Note: the PDK is modified. The flow below ran on IHP SG13G2 with a modified .lib file, in which the cells' delays, pin capacitances and power were randomly rescaled. The results are therefore not those of the original IHP SG13G2. The other PDK files (.lef, .gds, wire RC) are unchanged.

$ cat src/rtl/sdram_pkg.sv
// Shared definitions for the SDRAM host bridge: controller-matched widths,
// bridge FSM states and the request entry layout.
package sdram_pkg;

    localparam int SD_HADDR_WIDTH = 24;
    localparam int SD_DATA_WIDTH  = 16;
    localparam int SD_TAG_WIDTH   = 4;

    typedef enum logic [1:0] {
        IDLE  = 2'd0,
        ISSUE = 2'd1,
        WAIT  = 2'd2
    } bridge_state_e;

    // Canonical FIFO entry layout at the controller's widths.
    typedef struct packed {
        logic                      we;
        logic [SD_HADDR_WIDTH-1:0] addr;
        logic [SD_DATA_WIDTH-1:0]  wdata;
`ifdef SDRAM_BRIDGE_TAG_EN
        logic [SD_TAG_WIDTH-1:0]   tag;
`endif
    } req_entry_t;

endpackage

$ cat src/rtl/sdram_req_fifo.sv
// Synchronous request FIFO; pointers carry one extra wrap bit so full and
// empty are distinguishable without a separate count.
module sdram_req_fifo #(
    parameter int WIDTH = 41,
    parameter int DEPTH = 4
) (
    input  logic             clk,
    input  logic             rst_n,
    input  logic             push,
    input  logic             pop,
    input  logic [WIDTH-1:0] wdata,
    output logic [WIDTH-1:0] rdata,
    output logic             full,
    output logic             empty
);

    localparam int AW = $clog2(DEPTH);

    logic [AW:0]      wr_ptr;
    logic [AW:0]      rd_ptr;
    logic [WIDTH-1:0] mem [DEPTH];

    assign full  = (wr_ptr[AW] != rd_ptr[AW]) && (wr_ptr[AW-1:0] == rd_ptr[AW-1:0]);
    assign empty = (wr_ptr == rd_ptr);
    assign rdata = mem[rd_ptr[AW-1:0]];

    always_ff @(posedge clk) begin
        if (!rst_n) begin
            wr_ptr <= '0;
            rd_ptr <= '0;
        end else begin
            // full is evaluated before any same-cycle pop, so a full FIFO refuses
            if (push && !full)
                wr_ptr <= wr_ptr + 1'b1;
            if (pop && !empty)
                rd_ptr <= rd_ptr + 1'b1;
        end
    end

    always_ff @(posedge clk) begin
        if (push && !full)
            mem[wr_ptr[AW-1:0]] <= wdata;
    end

endmodule

$ cat src/rtl/sdram_host_bridge.sv
// Queues host read/write requests and issues them one at a time to the SDRAM
// controller's enable/busy interface. Optional tags: define SDRAM_BRIDGE_TAG_EN.
module sdram_host_bridge
    import sdram_pkg::*;
#(
    parameter int HADDR_WIDTH = SD_HADDR_WIDTH,
    parameter int DATA_WIDTH  = SD_DATA_WIDTH,
    parameter int DEPTH       = 4,
    parameter int TAG_WIDTH   = SD_TAG_WIDTH
) (
    input  logic                   clk,
    input  logic                   rst_n,
    input  logic                   req_valid,
    output logic                   req_ready,
    input  logic                   req_we,
    input  logic [HADDR_WIDTH-1:0] req_addr,
    input  logic [DATA_WIDTH-1:0]  req_wdata,
`ifdef SDRAM_BRIDGE_TAG_EN
    input  logic [TAG_WIDTH-1:0]   req_tag,
    output logic [TAG_WIDTH-1:0]   rsp_tag,
`endif
    output logic                   rsp_valid,
    output logic [DATA_WIDTH-1:0]  rsp_rdata,
    output logic [HADDR_WIDTH-1:0] sd_haddr,
    output logic [DATA_WIDTH-1:0]  sd_data_input,
    output logic                   sd_rd_enable,
    output logic                   sd_wr_enable,
    input  logic                   sd_busy,
    input  logic [DATA_WIDTH-1:0]  sd_data_output
);

`ifdef SDRAM_BRIDGE_TAG_EN
    localparam int TAG_BITS = TAG_WIDTH;
`else
    localparam int TAG_BITS = 0 * TAG_WIDTH;
`endif
    localparam int ENTRY_W = 1 + HADDR_WIDTH + DATA_WIDTH + TAG_BITS;

    logic                   fifo_full;
    logic                   fifo_empty;
    logic                   fifo_pop;
    logic [ENTRY_W-1:0]     push_entry;
    logic [ENTRY_W-1:0]     head_entry;
    logic                   head_we;
    logic [HADDR_WIDTH-1:0] head_addr;
    logic [DATA_WIDTH-1:0]  head_wdata;
    logic                   cmd_we;
    bridge_state_e          state_q;
    bridge_state_e          state_d;

`ifdef SDRAM_BRIDGE_TAG_EN
    logic [TAG_WIDTH-1:0]   head_tag;
    logic [TAG_WIDTH-1:0]   cmd_tag;
    assign push_entry = {req_we, req_addr, req_wdata, req_tag};
    assign {head_we, head_addr, head_wdata, head_tag} = head_entry;
`else
    assign push_entry = {req_we, req_addr, req_wdata};
    assign {head_we, head_addr, head_wdata} = head_entry;
`endif

    assign req_ready = !fifo_full;

    sdram_req_fifo #(
        .WIDTH (ENTRY_W),
        .DEPTH (DEPTH)
    ) u_fifo (
        .clk   (clk),
        .rst_n (rst_n),
        .push  (req_valid && req_ready),
        .pop   (fifo_pop),
        .wdata (push_entry),
        .rdata (head_entry),
        .full  (fifo_full),
        .empty (fifo_empty)
    );

    always_comb begin
        state_d  = state_q;
        fifo_pop = 1'b0;
        case (state_q)
            IDLE: begin
                if (!fifo_empty) begin
                    fifo_pop = 1'b1;
                    state_d  = ISSUE;
                end
            end
            // enable is held across init/refresh stalls until busy is seen
            ISSUE:   if (sd_busy)  state_d = WAIT;
            WAIT:    if (!sd_busy) state_d = IDLE;
            default: state_d = IDLE;
        endcase
    end

    always_ff @(posedge clk) begin
        if (!rst_n) begin
            state_q       <= IDLE;
            sd_haddr      <= '0;
            sd_data_input <= '0;
            sd_rd_enable  <= 1'b0;
            sd_wr_enable  <= 1'b0;
            cmd_we        <= 1'b0;
            rsp_valid     <= 1'b0;
            rsp_rdata     <= '0;
`ifdef SDRAM_BRIDGE_TAG_EN
            cmd_tag       <= '0;
            rsp_tag       <= '0;
`endif
        end else begin
            state_q   <= state_d;
            rsp_valid <= 1'b0;
            if (fifo_pop) begin
                sd_haddr      <= head_addr;
                sd_data_input <= head_wdata;
                cmd_we        <= head_we;
                sd_rd_enable  <= !head_we;
                sd_wr_enable  <= head_we;
`ifdef SDRAM_BRIDGE_TAG_EN
                cmd_tag       <= head_tag;
`endif
            end
            if (state_q == ISSUE && sd_busy) begin
                sd_rd_enable <= 1'b0;
                sd_wr_enable <= 1'b0;
            end
            if (state_q == WAIT && !sd_busy && !cmd_we) begin
                rsp_valid <= 1'b1;
                rsp_rdata <= sd_data_output;
`ifdef SDRAM_BRIDGE_TAG_EN
                rsp_tag   <= cmd_tag;
`endif
            end
        end
    end

endmodule
$ cat config.mk
export PLATFORM = ihp-sg13g2
export DESIGN_NAME = sdram_host_bridge
export DESIGN_NICKNAME = d
export VERILOG_FILES = /design/src/rtl/sdram_pkg.sv /design/src/rtl/sdram_req_fifo.sv /design/src/rtl/sdram_host_bridge.sv
export SDC_FILE = /design/constraint.sdc
export NUM_CORES = 1
export LEC_CHECK = 0
export BUFFER_PORTS_ARGS = -buffer_cell sg13g2_buf_4
export CORE_ASPECT_RATIO = 0.5
export CORE_MARGIN = 20
export CORE_UTILIZATION = 50
export CTS_BUF_LIST = sg13g2_buf_4 sg13g2_buf_8
export CTS_CLUSTER_DIAMETER = 30
export DETAILED_ROUTE_END_ITERATION = 8
export LIB_FILES = /design/modified/sg13g2_stdcell_typ_1p20V_25C.lib
export PLACE_DENSITY = 0.72
export RECOVER_POWER = 100
export SETUP_SLACK_MARGIN = 0.15
export SLEW_MARGIN = 30
export SYNTH_ARGS = -nofsm -noshare
export SYNTH_HDL_FRONTEND = slang
export SYNTH_SLANG_ARGS = --single-unit
$ cat constraint.sdc
create_clock -name clk -period 1.4 [get_ports clk]
set_input_delay 0.28 -clock clk [delete_from_list [all_inputs] [get_ports clk]]
set_output_delay 0.28 -clock clk [all_outputs]
set_load 0.03 [all_outputs]
$ cat ihp-sg13g2_excerpts/config.mk
# Some lines of ihp-sg13g2/config.mk
# A value set with ?= is a default, which the design's own settings replace.
export DONT_USE_CELLS += \
sg13g2_lgcp_1 \
sg13g2_sighold \
sg13g2_slgcp_1 \
sg13g2_dfrbp_2
export IO_PLACER_V ?= Metal2
export IO_PLACER_H ?= Metal3
export CORE_MARGIN ?= 17.5
export PLACE_DENSITY ?= 0.65
export MIN_ROUTING_LAYER    ?= Metal2
export MAX_ROUTING_LAYER    ?= Metal5
$ cat ihp-sg13g2_excerpts/tech.lef
# Some lines of ihp-sg13g2/lef/sg13g2_tech.lef
LAYER Metal2
  TYPE ROUTING ;
  DIRECTION VERTICAL ;
  PITCH 0.48 ;
  WIDTH 0.20 ;
END Metal2
LAYER Metal3
  TYPE ROUTING ;
  DIRECTION HORIZONTAL ;
  PITCH 0.42 ;
  WIDTH 0.20 ;
END Metal3
LAYER Metal4
  TYPE ROUTING ;
  DIRECTION VERTICAL ;
  PITCH 0.48 ;
  WIDTH 0.20 ;
END Metal4
LAYER Metal5
  TYPE ROUTING ;
  DIRECTION HORIZONTAL ;
  PITCH 0.42 ;
  WIDTH 0.20 ;
END Metal5
# Some lines of ihp-sg13g2/lef/sg13g2_stdcell.lef
SITE CoreSite
  CLASS CORE ;
  SIZE 0.48 BY 3.78 ;
END CoreSite
$ cat ihp-sg13g2_excerpts/setRC.tcl
# Some lines of ihp-sg13g2/setRC.tcl
# kohm/um and pF/um, for estimates until the routed wires are extracted.
set_layer_rc -layer Metal2 -resistance 2.53519E-03 -capacitance 1.69121E-04
set_layer_rc -layer Metal3 -resistance 1.54329E-03 -capacitance 1.82832E-04
set_layer_rc -layer Metal4 -resistance 6.31424E-04 -capacitance 1.66454E-04
set_layer_rc -layer Metal5 -resistance 6.84051E-04 -capacitance 8.57431E-05
set_wire_rc -signal -resistance 2.07259E-03 -capacitance 1.73072E-04
set_wire_rc -clock -resistance 2.48603E-03 -capacitance 1.44812E-04
$ cat ihp-sg13g2_excerpts/modified/cells.lib
/* Modified .lib (not the original IHP SG13G2 values) */
/* An excerpt, not the whole library; the values are the modified ones that the flow read. Cells:
   for some kinds of gate, the type with the most total area after synthesis (run 1). Some cells of
   the worst setup path after synthesis (run 1) are included. Some of that path's arcs have their
   delay table, with only the index points near the path's slews and loads. Of an arc's conditions,
   only those that set its delay on the path are kept. The other tables are samples, cut to their
   first index points. Everything else is left out. */
/* /design/modified/sg13g2_stdcell_typ_1p20V_25C.lib (modified) */
library (sg13g2_stdcell_typ_1p20V_25C) {
  delay_model : table_lookup;
  capacitive_load_unit (1,pf);
  leakage_power_unit : "1pW";
  time_unit : "1ns";
  voltage_unit : "1V";
  input_threshold_pct_fall : 50;
  input_threshold_pct_rise : 50;
  nom_voltage : 1.2;
  output_threshold_pct_fall : 50;
  output_threshold_pct_rise : 50;
  slew_lower_threshold_pct_fall : 20;
  slew_lower_threshold_pct_rise : 20;
  slew_upper_threshold_pct_fall : 80;
  slew_upper_threshold_pct_rise : 80;
  power_lut_template (POWER_7x7ds1) {
    variable_1 : input_transition_time;
    variable_2 : total_output_net_capacitance;
  }
  lu_table_template (TIMING_DELAY_7x7ds1) {
    variable_1 : input_net_transition;
    variable_2 : total_output_net_capacitance;
  }
  power_lut_template (passive_POWER_7x1ds1) {
    variable_1 : input_transition_time;
  }
  cell (sg13g2_a21oi_1) {
    area : 9.072;
    cell_leakage_power : 124.78;
    pin (Y) {
      direction : "output";
      function : "!((A1*A2)+B1)";
      max_capacitance : 0.3;
      timing () {
        related_pin : "A1";
        timing_sense : negative_unate;
        timing_type : combinational;
        cell_rise (TIMING_DELAY_7x7ds1) {
          index_1 ("0.0186, 0.0966");
          index_2 ("0.001, 0.0234, 0.039");
          values ( \
            "0.0501939, 0.191212, 0.287548", \
            "0.0777331, 0.225943, 0.322732" \
          );
        }
      }
    }
    pin (A1) {
      direction : "input";
      capacitance : 0.00295364;
      rise_capacitance : 0.0029262;
      fall_capacitance : 0.00298108;
    }
    pin (A2) {
      direction : "input";
      capacitance : 0.0029885;
      rise_capacitance : 0.0030339;
      fall_capacitance : 0.0029431;
    }
    pin (B1) {
      direction : "input";
      capacitance : 0.00282072;
      rise_capacitance : 0.00288982;
      fall_capacitance : 0.00275163;
    }
  }
  cell (sg13g2_and2_1) {
    area : 9.072;
    cell_leakage_power : 134.858;
    pin (X) {
      direction : "output";
      function : "(A*B)";
      max_capacitance : 0.3;
    }
    pin (A) {
      direction : "input";
      capacitance : 0.00284767;
      rise_capacitance : 0.00284969;
      fall_capacitance : 0.00284563;
    }
    pin (B) {
      direction : "input";
      capacitance : 0.00284045;
      rise_capacitance : 0.00290024;
      fall_capacitance : 0.00278067;
    }
  }
  cell (sg13g2_and3_1) {
    area : 12.7008;
    pin (X) {
      direction : "output";
      function : "(A*B*C)";
      max_capacitance : 0.3;
      timing () {
        related_pin : "B";
        timing_sense : positive_unate;
        timing_type : combinational;
        cell_fall (TIMING_DELAY_7x7ds1) {
          index_1 ("0.0186, 0.0966, 0.174");
          index_2 ("0.001, 0.0234, 0.039");
          values ( \
            "0.0492433, 0.092475, 0.118916", \
            "0.0768735, 0.120891, 0.147355", \
            "0.0950722, 0.140369, 0.166876" \
          );
        }
      }
    }
    pin (A) {
      direction : "input";
      capacitance : 0.00284001;
      rise_capacitance : 0.00283203;
      fall_capacitance : 0.00284797;
    }
    pin (B) {
      direction : "input";
      capacitance : 0.00281614;
      rise_capacitance : 0.00286331;
      fall_capacitance : 0.00276896;
    }
    pin (C) {
      direction : "input";
      capacitance : 0.00282518;
      rise_capacitance : 0.0028858;
      fall_capacitance : 0.00276455;
    }
  }
  cell (sg13g2_buf_16) {
    area : 45.36;
    cell_leakage_power : 928.211;
    pin (X) {
      direction : "output";
      function : "A";
      max_capacitance : 4.8;
      timing () {
        related_pin : "A";
        timing_sense : positive_unate;
        timing_type : combinational;
        cell_fall (TIMING_DELAY_7x7ds1) {
          index_1 ("0.0186, 0.0966");
          index_2 ("0.001, 0.3744");
          values ( \
            "0.0549169, 0.112717", \
            "0.0871366, 0.146063" \
          );
        }
      }
      internal_power () {
        related_pin : "A";
        rise_power (POWER_7x7ds1) {
          index_1 ("0.0186, 0.0966, 0.174");
          index_2 ("0.001, 0.3744, 0.624");
          values ( \
            "0.0622604, 0.0692855, 0.0697537", \
            "0.0612813, 0.0661574, 0.0677756", \
            "0.0622786, 0.0650888, 0.0655732" \
          );
        }
      }
    }
    pin (A) {
      direction : "input";
      capacitance : 0.0161974;
      rise_capacitance : 0.016469;
      fall_capacitance : 0.0159258;
    }
  }
  cell (sg13g2_dfrbpq_1) {
    area : 48.9888;
    cell_leakage_power : 607.514;
    pin (Q) {
      direction : "output";
      function : "IQ";
      max_capacitance : 0.3;
      timing () {
        related_pin : "CLK";
        timing_sense : non_unate;
        timing_type : rising_edge;
        cell_fall (TIMING_DELAY_7x7ds1) {
          index_1 ("0.0186, 0.0966, 0.174");
          index_2 ("0.001, 0.0234");
          values ( \
            "0.219085, 0.296948", \
            "0.272489, 0.350531", \
            "0.308391, 0.386392" \
          );
        }
      }
    }
    pin (CLK) {
      direction : "input";
      capacitance : 0.00252041;
      rise_capacitance : 0.00270211;
      fall_capacitance : 0.00230842;
      internal_power () {
        rise_power (passive_POWER_7x1ds1) {
          index_1 ("0.0186, 0.0966");
          values ( \
            "0.00574434, 0.00554346" \
          );
        }
      }
    }
    pin (D) {
      direction : "input";
      capacitance : 0.00129185;
      rise_capacitance : 0.00128267;
      fall_capacitance : 0.00130105;
    }
    pin (RESET_B) {
      direction : "input";
      capacitance : 0.00462886;
      rise_capacitance : 0.0046379;
      fall_capacitance : 0.00462133;
    }
    ff (IQ,IQN) {
      clear : "RESET_B'";
      clocked_on : "CLK";
      next_state : "D";
    }
  }
  cell (sg13g2_inv_1) {
    area : 5.4432;
    cell_leakage_power : 84.4243;
    pin (Y) {
      direction : "output";
      function : "!(A)";
      max_capacitance : 0.3;
      timing () {
        related_pin : "A";
        timing_sense : negative_unate;
        timing_type : combinational;
        cell_rise (TIMING_DELAY_7x7ds1) {
          index_1 ("0.0186, 0.0966");
          index_2 ("0.001, 0.0234, 0.039");
          values ( \
            "0.0166574, 0.0687665, 0.103791", \
            "0.0322651, 0.103177, 0.139597" \
          );
        }
      }
    }
    pin (A) {
      direction : "input";
      capacitance : 0.00266673;
      rise_capacitance : 0.00271486;
      fall_capacitance : 0.00261861;
    }
  }
  cell (sg13g2_mux2_1) {
    area : 18.144;
    cell_leakage_power : 302.997;
    pin (X) {
      direction : "output";
      function : "(!S*A0)+(S*A1)";
      max_capacitance : 0.3;
      timing () {
        related_pin : "S";
        timing_sense : negative_unate;
        timing_type : combinational;
        when : "(A0 * !A1)";
        cell_fall (TIMING_DELAY_7x7ds1) {
          index_1 ("0.0186, 0.0966, 0.174");
          index_2 ("0.001, 0.0234, 0.039");
          values ( \
            "0.171873, 0.253808, 0.298606", \
            "0.21327, 0.295116, 0.340065", \
            "0.23965, 0.32135, 0.366483" \
          );
        }
      }
      internal_power () {
        related_pin : "S";
        rise_power (POWER_7x7ds1) {
          index_1 ("0.0186, 0.0966");
          index_2 ("0.001, 0.0234");
          values ( \
            "0.00508299, 0.00529613", \
            "0.00503184, 0.00523417" \
          );
        }
      }
    }
    pin (A0) {
      direction : "input";
      capacitance : 0.00322544;
      rise_capacitance : 0.00327469;
      fall_capacitance : 0.00317617;
    }
    pin (A1) {
      direction : "input";
      capacitance : 0.00334615;
      rise_capacitance : 0.0033952;
      fall_capacitance : 0.00329709;
    }
    pin (S) {
      direction : "input";
      capacitance : 0.00585836;
      rise_capacitance : 0.00591204;
      fall_capacitance : 0.00580467;
    }
  }
  cell (sg13g2_nand4_1) {
    area : 10.8864;
    cell_leakage_power : 89.7404;
    pin (Y) {
      direction : "output";
      function : "!(A*B*C*D)";
      max_capacitance : 0.3;
      timing () {
        related_pin : "A";
        timing_sense : negative_unate;
        timing_type : combinational;
        cell_rise (TIMING_DELAY_7x7ds1) {
          index_1 ("0.0186, 0.0966, 0.174");
          index_2 ("0.001, 0.0234, 0.039");
          values ( \
            "0.0275269, 0.0916599, 0.135329", \
            "0.0530506, 0.135338, 0.180325", \
            "0.0657223, 0.170169, 0.220174" \
          );
        }
      }
    }
    pin (A) {
      direction : "input";
      capacitance : 0.00298587;
      rise_capacitance : 0.00301857;
      fall_capacitance : 0.00295316;
    }
    pin (B) {
      direction : "input";
      capacitance : 0.00313075;
      rise_capacitance : 0.00323126;
      fall_capacitance : 0.00303024;
    }
    pin (C) {
      direction : "input";
      capacitance : 0.00315023;
      rise_capacitance : 0.00326396;
      fall_capacitance : 0.00303651;
    }
    pin (D) {
      direction : "input";
      capacitance : 0.00311931;
      rise_capacitance : 0.00324612;
      fall_capacitance : 0.00299252;
    }
  }
  cell (sg13g2_nor4_2) {
    area : 21.7728;
    cell_leakage_power : 261.391;
    pin (Y) {
      direction : "output";
      function : "!(A+B+C+D)";
      max_capacitance : 0.6;
      timing () {
        related_pin : "D";
        timing_sense : negative_unate;
        timing_type : combinational;
        cell_rise (TIMING_DELAY_7x7ds1) {
          index_1 ("0.0186, 0.0966");
          index_2 ("0.001, 0.0468");
          values ( \
            "0.0666245, 0.363708", \
            "0.0925948, 0.391118" \
          );
        }
      }
    }
    pin (A) {
      direction : "input";
      capacitance : 0.00489505;
      rise_capacitance : 0.0048385;
      fall_capacitance : 0.00495159;
    }
    pin (B) {
      direction : "input";
      capacitance : 0.00485959;
      rise_capacitance : 0.00484484;
      fall_capacitance : 0.00487432;
    }
    pin (C) {
      direction : "input";
      capacitance : 0.00482125;
      rise_capacitance : 0.00484513;
      fall_capacitance : 0.00479737;
    }
    pin (D) {
      direction : "input";
      capacitance : 0.00470387;
      rise_capacitance : 0.00486088;
      fall_capacitance : 0.00454687;
    }
  }
  cell (sg13g2_o21ai_1) {
    area : 9.072;
    cell_leakage_power : 101.312;
    pin (Y) {
      direction : "output";
      function : "!((A1+A2)*B1)";
      max_capacitance : 0.3;
      timing () {
        related_pin : "A1";
        timing_sense : negative_unate;
        timing_type : combinational;
        cell_rise (TIMING_DELAY_7x7ds1) {
          index_1 ("0.0186, 0.0966");
          index_2 ("0.001, 0.0234, 0.039");
          values ( \
            "0.0634994, 0.212446, 0.314435", \
            "0.0905809, 0.24323, 0.345488" \
          );
        }
      }
    }
    pin (A1) {
      direction : "input";
      capacitance : 0.00384357;
      rise_capacitance : 0.00394917;
      fall_capacitance : 0.00373797;
    }
    pin (A2) {
      direction : "input";
      capacitance : 0.00380828;
      rise_capacitance : 0.0040214;
      fall_capacitance : 0.00359517;
    }
    pin (B1) {
      direction : "input";
      capacitance : 0.00365898;
      rise_capacitance : 0.00376157;
      fall_capacitance : 0.00355639;
    }
  }
  cell (sg13g2_or2_1) {
    area : 9.072;
    cell_leakage_power : 90.767;
    pin (X) {
      direction : "output";
      function : "(A+B)";
      max_capacitance : 0.3;
      timing () {
        related_pin : "A";
        timing_sense : positive_unate;
        timing_type : combinational;
        cell_rise (TIMING_DELAY_7x7ds1) {
          index_1 ("0.0186, 0.0966, 0.174");
          index_2 ("0.001, 0.0234, 0.039");
          values ( \
            "0.065949, 0.143139, 0.193956", \
            "0.109431, 0.187233, 0.238111", \
            "0.137471, 0.216291, 0.267122" \
          );
        }
      }
    }
    pin (A) {
      direction : "input";
      capacitance : 0.00192563;
      rise_capacitance : 0.00191825;
      fall_capacitance : 0.00193299;
    }
    pin (B) {
      direction : "input";
      capacitance : 0.00179175;
      rise_capacitance : 0.00183219;
      fall_capacitance : 0.00175131;
    }
  }
  cell (sg13g2_tiehi) {
    area : 7.2576;
    cell_leakage_power : 55.1628;
    pin (L_HI) {
      direction : "output";
      function : "1";
    }
  }
  cell (sg13g2_xnor2_1) {
    area : 14.5152;
    cell_leakage_power : 151.918;
    pin (Y) {
      direction : "output";
      function : "!(A^B)";
      max_capacitance : 0.3;
      timing () {
        related_pin : "A";
        timing_sense : positive_unate;
        timing_type : combinational;
        when : "B";
        cell_fall (TIMING_DELAY_7x7ds1) {
          index_1 ("0.0186, 0.0966");
          index_2 ("0.001, 0.0234, 0.039");
          values ( \
            "0.0804481, 0.189783, 0.262417", \
            "0.120609, 0.230174, 0.302976" \
          );
        }
      }
    }
    pin (A) {
      direction : "input";
      capacitance : 0.0062964;
      rise_capacitance : 0.00633358;
      fall_capacitance : 0.00625923;
    }
    pin (B) {
      direction : "input";
      capacitance : 0.00569891;
      rise_capacitance : 0.00572276;
      fall_capacitance : 0.00567505;
    }
  }
}
The following results are with the modified .lib, not the original.
Yosys cells after proc, flatten, opt, wreduce, memory -nomap -nowiden. Memories as Yosys holds them, arrays and structs flattened. A register that Yosys moved wholly into a read port is not among the register bits. Index checks and enable logic that the tools add are counted.

Register bits after elaboration: 68. Input port bits: 61. RAM bits: 164. Output and inout port bits: 60. Memories kept: 1.

Memory list: u_fifo.mem (words 4, bits a word 41, read ports 1, clocked after memory_dff 1, write ports 1, RTL line sdram_req_fifo.sv:21) `logic [WIDTH-1:0] mem [DEPTH];`.

Add/subtract/negate cells: 2. Reduce and logical (&&, ||, !) cells: 15. Bitwise operators: 1. Multiplexer cells: 11. Equality and inequality tests: 8.

Operators by type and width (number): two-way mux 2 bit (5); logical AND 1 bit (7); adder 3 x 1 -> 3 bit (second input constant) (2); inequality test 2 bit (second input constant) (3); one-hot mux 2 bit (3 select lines) (1); logical NOT 1 bit (5); two-way mux 1 bit (5); == test 3 bit (1); AND reduction 3 bit (1); == test 2 x 1 -> 1 bit (second input constant) (1); == test 2 bit (1); == test 2 bit (second input constant) (1); logical NOT 2 bit (1); OR reduction 2 bit (1); inequality test 1 bit (1); inverter 1 bit (1).

Depth between registers and ports, before layout. Gate-level depths: netlist (run 1).

Depth in word-level cells: 7. Gate-level depth with buffers: 8.

Modules after synthesis. Synthesis (run 1) repeated with hierarchy kept, for this count alone.

Cells, all modules: 722. Area, all modules: 19399.6 µm².

By module, submodules not included: sdram_req_fifo (area an instance 13940.0 µm², cells each 444, times used 1); sdram_host_bridge (area an instance 5459.5 µm², cells each 278, times used 1).

Least setup slack after synthesis (run 1). Ideal clock, no wire load.

Path kind: register to register. Start point: register u_fifo.wr_ptr[0]. End point: memory u_fifo.mem[0][0]. Arrival time: 1076 ps. Cell stages (with the launch flop): 9. Data required time: 1223 ps. Library setup time: 177 ps. Slack: 148 ps. Period minus slack after synthesis: 1252 ps. Path through: dfrbpq_1 -> buf_16 -> xnor2_1 -> and3_1 -> buf_8 -> nor4_2 -> buf_8 -> buf_16 -> mux2_1.

Longest elaborated chain between the ends: 7.

RTL lines: start, declared (RTL line sdram_req_fifo.sv:19) `logic [AW:0] wr_ptr;`; start signal, assigned (RTL line sdram_req_fifo.sv:34) `wr_ptr <= wr_ptr + 1'b1;`; == test 2 bit (RTL line sdram_req_fifo.sv:23) `assign full = (wr_ptr[AW] != rd_ptr[AW]) && (wr_ptr[AW-1:0] == rd_ptr[AW-1:0]);`; logical AND 1 bit (RTL line sdram_req_fifo.sv:23); logical NOT 1 bit (RTL line sdram_req_fifo.sv:41, sdram_host_bridge.sv:61); logical AND 1 bit (RTL line sdram_host_bridge.sv:69) `.push (req_valid && req_ready),`; logical AND 1 bit (RTL line sdram_req_fifo.sv:41) `if (push && !full)`; two-way mux 1 bit (RTL line sdram_req_fifo.sv:41); two-way mux 1 bit (not written as such) (RTL line sdram_req_fifo.sv:42) `mem[wr_ptr[AW-1:0]] <= wdata;`; end, declared (RTL line sdram_req_fifo.sv:21).

Parallel ways exist; a longest one is shown, timed or not.

Worst setup path after layout (run 1).
Start point: register u_fifo.wr_ptr[1]. End point: memory u_fifo.mem[2][12].

Same word-level chain as after synthesis.

Cells and area after synthesis (run 1), for the excerpt's cell types.
Instances and area: dfrbpq_1 (number 234, area of all instances 11463.4 µm²); mux2_1 (number 179, area of all instances 3247.8 µm²); buf_16 (number 17, area of all instances 771.1 µm²); nand4_1 (number 43, area of all instances 468.1 µm²); o21ai_1 (number 49, area of all instances 444.5 µm²); and2_1 (number 20, area of all instances 181.4 µm²); nor4_2 (number 2, area of all instances 43.5 µm²); inv_1 (number 7, area of all instances 38.1 µm²); a21oi_1 (number 4, area of all instances 36.3 µm²); xnor2_1 (number 2, area of all instances 29.0 µm²); and3_1 (number 2, area of all instances 25.4 µm²); or2_1 (number 2, area of all instances 18.1 µm²); tiehi (number 1, area of all instances 7.3 µm²); other types (18) (number 159, area of all instances 2696.2 µm²); total (number 721, area of all instances 19470.3 µm²).

Worst setup path after synthesis (run 1), arc by arc. Ideal clock, no wire load.

Path kind: register to register. Launch clock arrival: 0.0000 ns.

Arc by arc: dfrbpq_1 (pins CLK->Q, edges rise->fall, input transition 0.0000 ns, load 0.0159 pF, cell delay 0.2582 ns, output arrival 0.2582 ns); buf_16 (pins A->X, edges fall->fall, input transition 0.0813 ns, load 0.0279 pF, cell delay 0.0851 ns, output arrival 0.3433 ns); xnor2_1 (pins A->Y, edges fall->fall, input transition 0.0203 ns, load 0.0058 pF, cell delay 0.1045 ns, output arrival 0.4478 ns); and3_1 (pins B->X, edges fall->fall, input transition 0.0627 ns, load 0.0080 pF, cell delay 0.0785 ns, output arrival 0.5263 ns); buf_8 (pins A->X, edges fall->fall, input transition 0.0283 ns, load 0.0288 pF, cell delay 0.0674 ns, output arrival 0.5937 ns); nor4_2 (pins D->Y, edges fall->rise, input transition 0.0232 ns, load 0.0083 pF, cell delay 0.1153 ns, output arrival 0.7090 ns); buf_8 (pins A->X, edges rise->rise, input transition 0.1437 ns, load 0.0718 pF, cell delay 0.1194 ns, output arrival 0.8285 ns); buf_16 (pins A->X, edges rise->rise, input transition 0.0462 ns, load 0.0591 pF, cell delay 0.0703 ns, output arrival 0.8988 ns); mux2_1 (pins S->X, edges rise->fall, input transition 0.0259 ns, load 0.0013 pF, cell delay 0.1768 ns, output arrival 1.0756 ns).

Arrival time: 1.0756 ns. Data required time: 1.2235 ns. Slack: 0.1479 ns.

The following results are with the modified .lib, not the original.
==> impl_metrics.csv, run 1 <==
group,metric,value,unit
status,status,"finished clean",
placed_design,port_buffers,120,
timing,finalMaxSlewViolations,0,
setup_path,cp.arrival,1.42,ns
die,die_area,57300,sq um
setup_path,crit_fanout,8,
route,drtPass1Iterations,4,
placed_design,preCtsSetupSlack,-0.0234,ns
timing,setup_viol,0,
flow_run,cap_violations,0,
global_route,grt_pass1_wl,51600,microns
clock_tree,cts.path.max_buffers,3,
synthesis,seq_area_frac_synth,58.9,%
die,tap_cells,0,
cells_and_area,layout_common_cells,"tiehi (234), dfrbpq_1 (228), mux2_1 (179), buf_1 (102), buf_8 (90)",
global_route,grt_util_all_layers,7.62,%
route,wl_per_cell,28.1,microns
setup_path,crit_path_end_kind,"flop",
die,start_util,51.3,%
clock_tree,cts_tree,"built",
global_route,grt_pass1_vias,7314,
die,die_width,319,microns
setup_path,cp.required,1.46,ns
power,leakagePower,976,nW
setup_path,cpPeakStageDelay,0.27,ns
power,total_power,17.4,mW
synthesis,ys.warnings.count,1,
die,rows,36,
cells_and_area,final_common_cell,"tiehi",
global_route,grt_overflow,0,
placed_design,placed_cell_area,22700,sq um
worst_hold_path,worst_hold_path_type,"input pin to flop",
synthesis,synth_cells,721,
cells_and_area,final_area,25100,sq um
die,die_h,180,microns
clock_tree,cts_hold_buf,0,
route,drcViolationCount,0,
timing,slew_headroom,89.0,%
clock_tree,ctsRootBufferMaster,"buf_8",
die,core_area,38000,sq um
route,routed_wl,34300,microns
synthesis,syn_area,19500,sq um
route,antenna_left,0,
global_route,grt_max_degree,9,
placed_design,hpwl,25200,microns
timing,fin_skew,0.00761,ns
timing,drv_fanout,0,
power,vdd_drop_max,13.4,mV
route,drtIter0Drc,234,
timing,worstMarginPinSlew,0.276,ns
route,vias,6696,
power,cellPowerDensity,693,nW/um^2
timing,period_needed,1.36,ns
clock_tree,path_clk_slew,0.03,ns
synthesis,ys_seq_elements,234,
timing,period_share,96.9,%
timing,rsz0062_at_grt,"yes",
setup_path,worstSetupStartpointType,"flop",
clock_tree,clk_latency,0.24,ns
cells_and_area,utilization,66.3,%
setup_path,crit_type,"flop to flop",
cells_and_area,drive_gt1_share,19.3,%
clock_tree,htreeDepth,3,
route,via_per_inst,5.48,
timing,hold_viol,0,
setup_path,crit_chain,"xnor2_1 -> and3_2 -> nor4_2 -> buf_4 -> buf_8 -> buf_16 -> mux2_1",
cells_and_area,areaGrowthSynthToFinish,29.1,%
synthesis,synth.distinct_cells,31,
cells_and_area,antenna_cells,0,
cells_and_area,final_net_count,1246,
setup_path,crit_slowest_cell,"dfrbpq_2",
timing,fin_ws,0.0437,ns
placed_design,gp_congestion,0.469,
synthesis,syn_avg_cell_area,27.0,sq um
die,io_pins,121,
global_route,antenna_found_initial,0,
timing,max_freq,0.737,GHz
clock_tree,clkSinkCount,234,
clock_tree,cts_buffers,51,
state kept, by name (all words and copies together) (netlist names), named ones only:
name	flops
sd_haddr	24
u_fifo.rd_ptr	3
state_q	2
sd_wr_enable	1
u_fifo.wr_ptr	3
rsp_valid	1
sd_data_input	16
cmd_we	1
sd_rd_enable	1
rsp_rdata	16
u_fifo.mem	164
layer usage:
metal	wire length, microns	vias up	track usage (%)
Metal5	0	-	0
Metal3	14200	63	12.1
Metal4	328	0	0
Metal2	19800	3045	19.3
Metal1	-	3588	-
per-stage QoR:
step	cells	hold WS, ns	TNS (ns)
2_1_floorplan	954	0.354	0
3_3_place_gp	1104	0.374	0
3_5_place_dp	1104	0.378	-0.0848
4_1_cts	1206	0.202	0
5_1_grt	1221	0.204	-0.148
6_report	1221	0.232	0
final timing paths:
path | startpoint | to | slack [ns] | cells past startpoint
max | u_fifo.wr_ptr[1] | u_fifo.mem[2][12] | 0.04 | 7
min | sd_busy | state_q[1] | 0.23 | 3
max reg2reg | u_fifo.wr_ptr[1] | u_fifo.mem[2][12] | 0.04 | 7
min reg2reg | sd_data_input[10] | sd_data_input[10] | 0.38 | 2
layout make-up:
type,count,area (sq um)
clock inverters,22,152
multi-input cells,415,6670
clock buffers,67,1580
fillers,1652,12800
inverters,7,38.1
tie cells,234,1700
repair buffers,242,3530
flip-flops and latches,234,11500
logic make-up (layout without fill, tap and decap cells):
family	after synthesis	count (layout)	share of synthesized area, %
other cells	1	234	0.0373
buf+inv	71	338	6.85
flops	234	234	58.9
simple gates	136	136	6.58
mux	222	222	24.9
xor+xnor	3	3	0.224
compound gates	54	54	2.53
power breakdown:
| group | internal, mW | switching, mW |
|---|---|---|
| Sequential | 6.30 | 0.835 |
| Combinational | 2.37 | 2.92 |
| Clock | 3.04 | 1.96 |
| Total | 11.7 | 5.72 |
cell usage after synthesis:
cell      instances  area (sq um)
buf_4            10           145
and3_1            2          25.4
buf_8             6           142
nand2_1          47           341
tiehi             1          7.26
and2_1           20           181
a21oi_1           4          36.3
o21ai_1          49           445
buf_1            24           174
mux2_1          179          3250
or3_1             1          12.7
nand3_1           3          27.2
nand2b_1          4          36.3
mux4_1           41          1560
xor2_1            1          14.5
or2_1             2          18.1
nor4_1            1          10.9
xnor2_1           2          29.0
mux2_2            2          39.9
nand3b_1          2          25.4
buf_16           17           771
nor2b_1           1          9.07
nor4_2            2          43.5
inv_1             7          38.1
nor2_1            3          21.8
nor3_2            2          32.7
a22oi_1           1          10.8
buf_2             7          63.5
dfrbpq_1        234         11500
nand4_1          43           468
nor3_1            3          27.2
repair_timing:
action	in CTS	in global routing
setup buffers	13	15
pin swaps	4	7
gates resized for setup	39	55
endpoints found under the setup margin	203	214
critical path: cells and delay by family, from the launching register on:
kind | cells | cell delay, ns
buffers and inverters | 3 | 0.28
flip-flops | 1 | 0.27
multiplexers | 1 | 0.20
XOR/XNOR | 1 | 0.15
AND/OR/NAND/NOR | 2 | 0.28
No activity file was read; power rests on OpenSTA's default activity.
==> run 2: changes to the inputs <==
--- a/config.mk
+++ b/config.mk
@@ -13,7 +13,7 @@
 export CTS_CLUSTER_DIAMETER = 30
 export DETAILED_ROUTE_END_ITERATION = 8
 export LIB_FILES = /design/modified/sg13g2_stdcell_typ_1p20V_25C.lib
-export PLACE_DENSITY = 0.72
+export PLACE_DENSITY = 0.83
 export RECOVER_POWER = 100
 export SETUP_SLACK_MARGIN = 0.15
 export SLEW_MARGIN = 30
==> constraint.sdc (replaced) <==
create_clock -name clk -period 1.4 [get_ports clk]
set_input_delay 0.07 -clock clk [delete_from_list [all_inputs] [get_ports clk]]
set_output_delay 0.07 -clock clk [all_outputs]
set_load 0.03 [all_outputs]
The following results are with the modified .lib, not the original.
==> impl_metrics.csv, run 2 (synthesis results as in run 1) <==
group,metric,value,unit
status,status,"finished with violations",
status,violations,"setup timing",
clock_tree,clkSinkCount,234,
cells_and_area,antenna_cells,0,
timing,setup_viol,4,
flow_run,cap_violations,0,
power,switching_share,34.3,%
timing,period_needed,1.41,ns
global_route,grt_pass1_vias,7468,
power,clock_power_share,25.8,%
clock_tree,cts_tree,"built",
setup_path,cp.required,1.45,ns
cells_and_area,drive_gt1_share,21.2,%
timing,slew_headroom,90.6,%
setup_path,cpPeakStageDelay,0.27,ns
route,vias,7720,
clock_tree,clk_latency,0.24,ns
timing,finalMaxSlewViolations,0,
clock_tree,path_clk_slew,0.03,ns
setup_path,crit_slowest_cell,"dfrbpq_2",
worst_hold_path,worst_hold_path_type,"input pin to flop",
setup_path,cp.arrival,1.46,ns
power,p_switching,6.65,mW
timing,period_share,101,%
die,die_h,180,microns
setup_path,crit_chain,"xnor2_1 -> and3_2 -> nor4_2 -> buf_2 -> buf_8 -> buf_16 -> mux2_1",
setup_path,crit_type,"flop to flop",
setup_path,crit_path_end_kind,"flop",
placed_design,port_buffers,120,
power,vdd_drop_max,15.8,mV
route,via_per_inst,6.16,
placed_design,gp_congestion,0.464,
route,drtIter0Drc,552,
global_route,grt_pass1_wl,54700,microns
die,die_area,57300,sq um
power,leakagePower,965,nW
die,rows,36,
route,drcViolationCount,0,
timing,drv_fanout,0,
power,cellPowerDensity,738,nW/um^2
timing,max_freq,0.709,GHz
clock_tree,htreeDepth,3,
die,tap_cells,0,
placed_design,dp_cells,1106,
clock_tree,cts.path.max_buffers,3,
cells_and_area,areaGrowthSynthToFinish,34.9,%
global_route,antenna_found_initial,0,
placed_design,hpwl,25700,microns
setup_path,crit_fanout,8,
die,io_pins,121,
setup_path,worstSetupStartpointType,"flop",
setup_path,path_delay_family,"simple AND/OR/NAND/NOR gates",
die,start_util,51.3,%
timing,hold_viol,0,
global_route,grt_util_all_layers,8.05,%
power,cellInternalPower,12.7,mW
power,p_comb_share,36.6,%
cells_and_area,layout_common_cells,"tiehi (234), dfrbpq_1 (227), mux2_1 (179), buf_1 (114), buf_8 (91)",
cells_and_area,final_common_cell,"tiehi",
cells_and_area,stdcell_count,1253,
cells_and_area,final_net_count,1281,
power,seqPwrFrac,37.6,%
clock_tree,ctsRootBufferMaster,"buf_8",
cells_and_area,largest_reg_flops,164,
global_route,grt_overflow,0,
global_route,grt_max_degree,9,
timing,rsz0062_at_grt,"yes",
route,drtPass1Iterations,4,
route,routed_wl,44000,microns
die,core_area,38000,sq um
placed_design,preCtsSetupSlack,-0.0341,ns
clock_tree,cts_buffers,53,
route,antenna_left,0,
timing,fin_ws,-0.00951,ns
timing,worstMarginPinSlew,0.237,ns
setup_path,critPathBufInv,3,
timing,fin_skew,0.0125,ns
die,die_width,319,microns
route,wl_per_cell,35.1,microns
==> run 2: cell types whose count changed in the layout (fill, tap and decap cells not counted), moves of 4 or more <==
| cell | delta |
|---|---|
| buf_2 | -4 |
| buf_1 | +12 |
| inv_1 | -7 |
| buf_16 | +22 |
| buf_4 | -4 |
| inv_4 | +11 |
==> run 2: area by class of cell <==
type                            count  area (sq um)
Sequential cell                   234         11500
Clock inverter                     26           234
Clock buffer                       62          1460
Inverter                            7          38.1
Multi-Input combinational cell    415          6690
Fill cell                        1413         11700
Tie cell                          234          1700
Timing Repair Buffer              275          4680
==> run 2: layer usage <==
layer	vias to the layer above	GRT usage [%]	wire, microns
Metal4	8	0	2410
Metal3	305	11.5	15900
Metal2	3733	22.1	25700
Metal5	-	0	33
Metal1	3674	-	-
==> run 2: per-stage QoR <==
step,util [%],hold slack (ns),TNS [ns],instance area [sq um],power [mW]
final,69.2,0.0655,-0.0180,26300,19.4
after global routing,69.2,0.0477,-3.03,26300,20.2
after CTS,66.1,0.0426,0,25100,17.3
after detailed placement,59.8,0.249,-0.369,22700,12.2
after global placement,59.8,0.235,0,22700,11.9
after floorplan,-,0.168,0,21200,10.2
==> run 2: power by group through the flow <==
stage | registers [mW] | logic, mW | clock network [mW]
5_1_grt | 7.45 | 7.47 | 5.27
3_3_place_gp | 7.12 | 4.77 | 0
4_1_cts | 7.22 | 5.17 | 4.89
3_5_place_dp | 7.24 | 4.92 | 0
2_1_floorplan | 7.39 | 2.84 | 0
6_report | 7.29 | 7.10 | 4.99
==> run 2: path summary, 6_finish.rpt <==
check / end / slack, ns / start / cells after the start
max: u_fifo.mem[0][25] / -0.01 / u_fifo.wr_ptr[0] / 7
max reg2reg: u_fifo.mem[0][25] / -0.01 / u_fifo.wr_ptr[0] / 7
min: u_fifo.wr_ptr[0] / 0.07 / req_valid / 3
min reg2reg: sd_data_input[9] / 0.38 / sd_data_input[9] / 2
==> run 2: tightest hold or removal path: stages <==
cell,delay (ns)
buf_4,0.06
nand3b_1,0.05
a21oi_1,0.07
==> run 2: repair_timing <==
item,in CTS,in global routing
hold buffers,1,0
setup buffers,22,36
resized for setup,57,111
setup endpoints to repair,204,222
endpoints found under the hold margin,1,0
pin swaps,7,39
==> run 3: changes to the inputs <==
--- a/config.mk
+++ b/config.mk
@@ -6,15 +6,17 @@
 export NUM_CORES = 1
 export LEC_CHECK = 0
 export BUFFER_PORTS_ARGS = -buffer_cell sg13g2_buf_4
+export CELL_PAD_IN_SITES_DETAIL_PLACEMENT = 0
+export CELL_PAD_IN_SITES_GLOBAL_PLACEMENT = 2
 export CORE_ASPECT_RATIO = 0.5
 export CORE_MARGIN = 20
-export CORE_UTILIZATION = 50
+export CORE_UTILIZATION = 45
 export CTS_BUF_LIST = sg13g2_buf_4 sg13g2_buf_8
 export CTS_CLUSTER_DIAMETER = 30
 export DETAILED_ROUTE_END_ITERATION = 8
 export LIB_FILES = /design/modified/sg13g2_stdcell_typ_1p20V_25C.lib
-export PLACE_DENSITY = 0.83
-export RECOVER_POWER = 100
+export PLACE_DENSITY = 0.94
+export RECOVER_POWER = 25
 export SETUP_SLACK_MARGIN = 0.15
 export SLEW_MARGIN = 30
 export SYNTH_ARGS = -nofsm -noshare
The following results are with the modified .lib, not the original.
==> impl_metrics.csv, run 3 (synthesis results as in run 1) <==
group,metric,value,unit
status,status,"finished clean",
die,core_area,42200,sq um
timing,fin_ws,0.0721,ns
route,wl_metal2,20700,microns
die,tap_cells,0,
clock_tree,path_clk_slew,0.03,ns
timing,tns,0,ns
power,p_switching,5.74,mW
timing,worstMarginPinSlew,0.227,ns
setup_path,crit_fanout,7,
cells_and_area,drive_gt1_share,19.6,%
setup_path,worstSetupStartpointType,"flop",
setup_path,cp.arrival,1.40,ns
die,die_area,62500,sq um
timing,slew_headroom,90.9,%
global_route,grt_util_all_layers,7.18,%
route,drtPass1Iterations,4,
die,rows,38,
die,die_width,334,microns
power,total_power,17.4,mW
global_route,grt_pass1_vias,7390,
setup_path,crit_path_end_kind,"flop",
route,antenna_left,0,
timing,period_share,94.8,%
placed_design,hpwl,25600,microns
cells_and_area,layout_common_cells,"tiehi (234), dfrbpq_1 (227), mux2_1 (179), buf_1 (120), buf_8 (101)",
worst_hold_path,worst_hold_path_type,"input pin to flop",
cells_and_area,final_common_cell,"tiehi",
power,clock_power_share,28.3,%
setup_path,cp.required,1.47,ns
route,vias,6729,
placed_design,port_buffers,120,
cells_and_area,antenna_cells,0,
setup_path,endpoint,"u_fifo.mem[2][33]",
power,seqPwrFrac,41.2,%
route,routed_wl,35000,microns
timing,finalMaxSlewViolations,0,
setup_path,reg2regPathDepth,7,
global_route,grt_overflow,0,
timing,max_freq,0.753,GHz
setup_path,crit_type,"flop to flop",
route,wl_metal3,14100,microns
global_route,antenna_found_initial,0,
route,via_per_inst,5.37,
timing,worst_hold_slack,0.0643,ns
timing,drv_fanout,0,
global_route,grt_max_degree,9,
timing,period_needed,1.33,ns
setup_path,timing.rr.end,"u_fifo.mem[2][33]",
setup_path,reg2reg_slack,0.07,ns
cells_and_area,final_net_count,1279,
clock_tree,htreeDepth,3,
timing,fin_skew,0.00905,ns
setup_path,cp-startpoint,"u_fifo.rd_ptr[1]",
clock_tree,ctsRootBufferMaster,"buf_8",
cells_and_area,utilization,60.7,%
placed_design,preCtsSetupSlack,-0.0583,ns
die,start_util,46.1,%
die,io_pins,121,
placed_design,gp_congestion,0.482,
die,die_h,187,microns
clock_tree,clk_latency,0.24,ns
clock_tree,clkSinkCount,234,
power,switching_share,33.1,%
power,cellInternalPower,11.6,mW
timing,rsz0062_at_grt,"yes",
clock_tree,cts.path.max_buffers,3,
global_route,grt_pass1_wl,52800,microns
route,drcViolationCount,0,
clock_tree,cts_tree,"built",
route,wl_per_cell,28.0,microns
setup_path,rr_startpoint,"u_fifo.rd_ptr[1]",
timing,hold_viol,0,
power,vdd_drop_max,5.41,mV
cells_and_area,areaGrowthSynthToFinish,31.5,%
power,leakagePower,1200,nW
power,cellPowerDensity,678,nW/um^2
route,maxUsedRoutingLayer,"Metal4",
route,metal4_length,265,microns
flow_run,cap_violations,0,
route,drtIter0Drc,309,
power,p_comb_share,30.4,%
timing,setup_viol,0,
cells_and_area,largest_reg_flops,164,
clock_tree,cts_buffers,56,
-- run 3: cell types whose count changed in the layout (fill, tap and decap cells not counted), sizes merged --
cell and change:
buf -4, inv +3
-- run 3: stage by stage --
step / cell area, sq um / instances
6_report: 25600 / 1252
5_1_grt: 25600 / 1252
4_1_cts: 25200 / 1230
3_5_place_dp: 22700 / 1110
3_3_place_gp: 22700 / 1110
2_1_floorplan: 21200 / 954
-- run 3: timing repair --
item,in CTS,in global routing
hold buffers,1,0
setup buffers,27,22
resized for setup,62,80
endpoints found under the hold margin,1,0
setup endpoints to repair,197,226
pin swaps,8,16
-- run 3: worst min path at each step --
stage / endpoint / slack (ns) / depth (start not counted) / start
final: u_fifo.mem[3][35] / 0.06 / 2 / req_addr[19]
after global placement: state_q[1] / 0.24 / 3 / sd_busy
after detailed placement: state_q[1] / 0.25 / 3 / sd_busy
after CTS: u_fifo.mem[0][19] / 0.04 / 2 / req_addr[3]
after floorplan: state_q[1] / 0.17 / 2 / sd_busy
after global routing: u_fifo.mem[2][28] / 0.03 / 2 / req_addr[12]
-- run 3: layout make-up --
cell class              count  area [sq um]
fillers                  2002         16600
flip-flops and latches    234         11500
multi-input cells         415          6680
repair buffers            270          4010
tie cells                 234          1700
clock buffers              63          1490
clock inverters            29           221
inverters                   7          38.1
-- run 3: critical path: stages, from the launching register on --
cell and delay [ns]:
dfrbpq_2 0.27, xnor2_1 0.14, and3_2 0.11, nor4_2 0.16, buf_2 0.14, buf_16 0.08
buf_1 0.07, mux2_1 0.20
-- run 3: power groups by stage --
stage          sequential (mW)  combinational, mW  clock, mW
2_1_floorplan             7.39               2.84          0
3_3_place_gp              7.15               4.83          0
3_5_place_dp              7.23               4.92          0
4_1_cts                   7.20               5.15       4.94
5_1_grt                   7.34               5.75       5.27
6_report                  7.16               5.28       4.92
-- run 3: metal layers --
layer   vias to the layer above  global-route usage [%]
Metal5                        -                       0
Metal3                       61                    11.0
Metal4                        0                       0
Metal1                     3663                       -
Metal2                     3005                    18.6
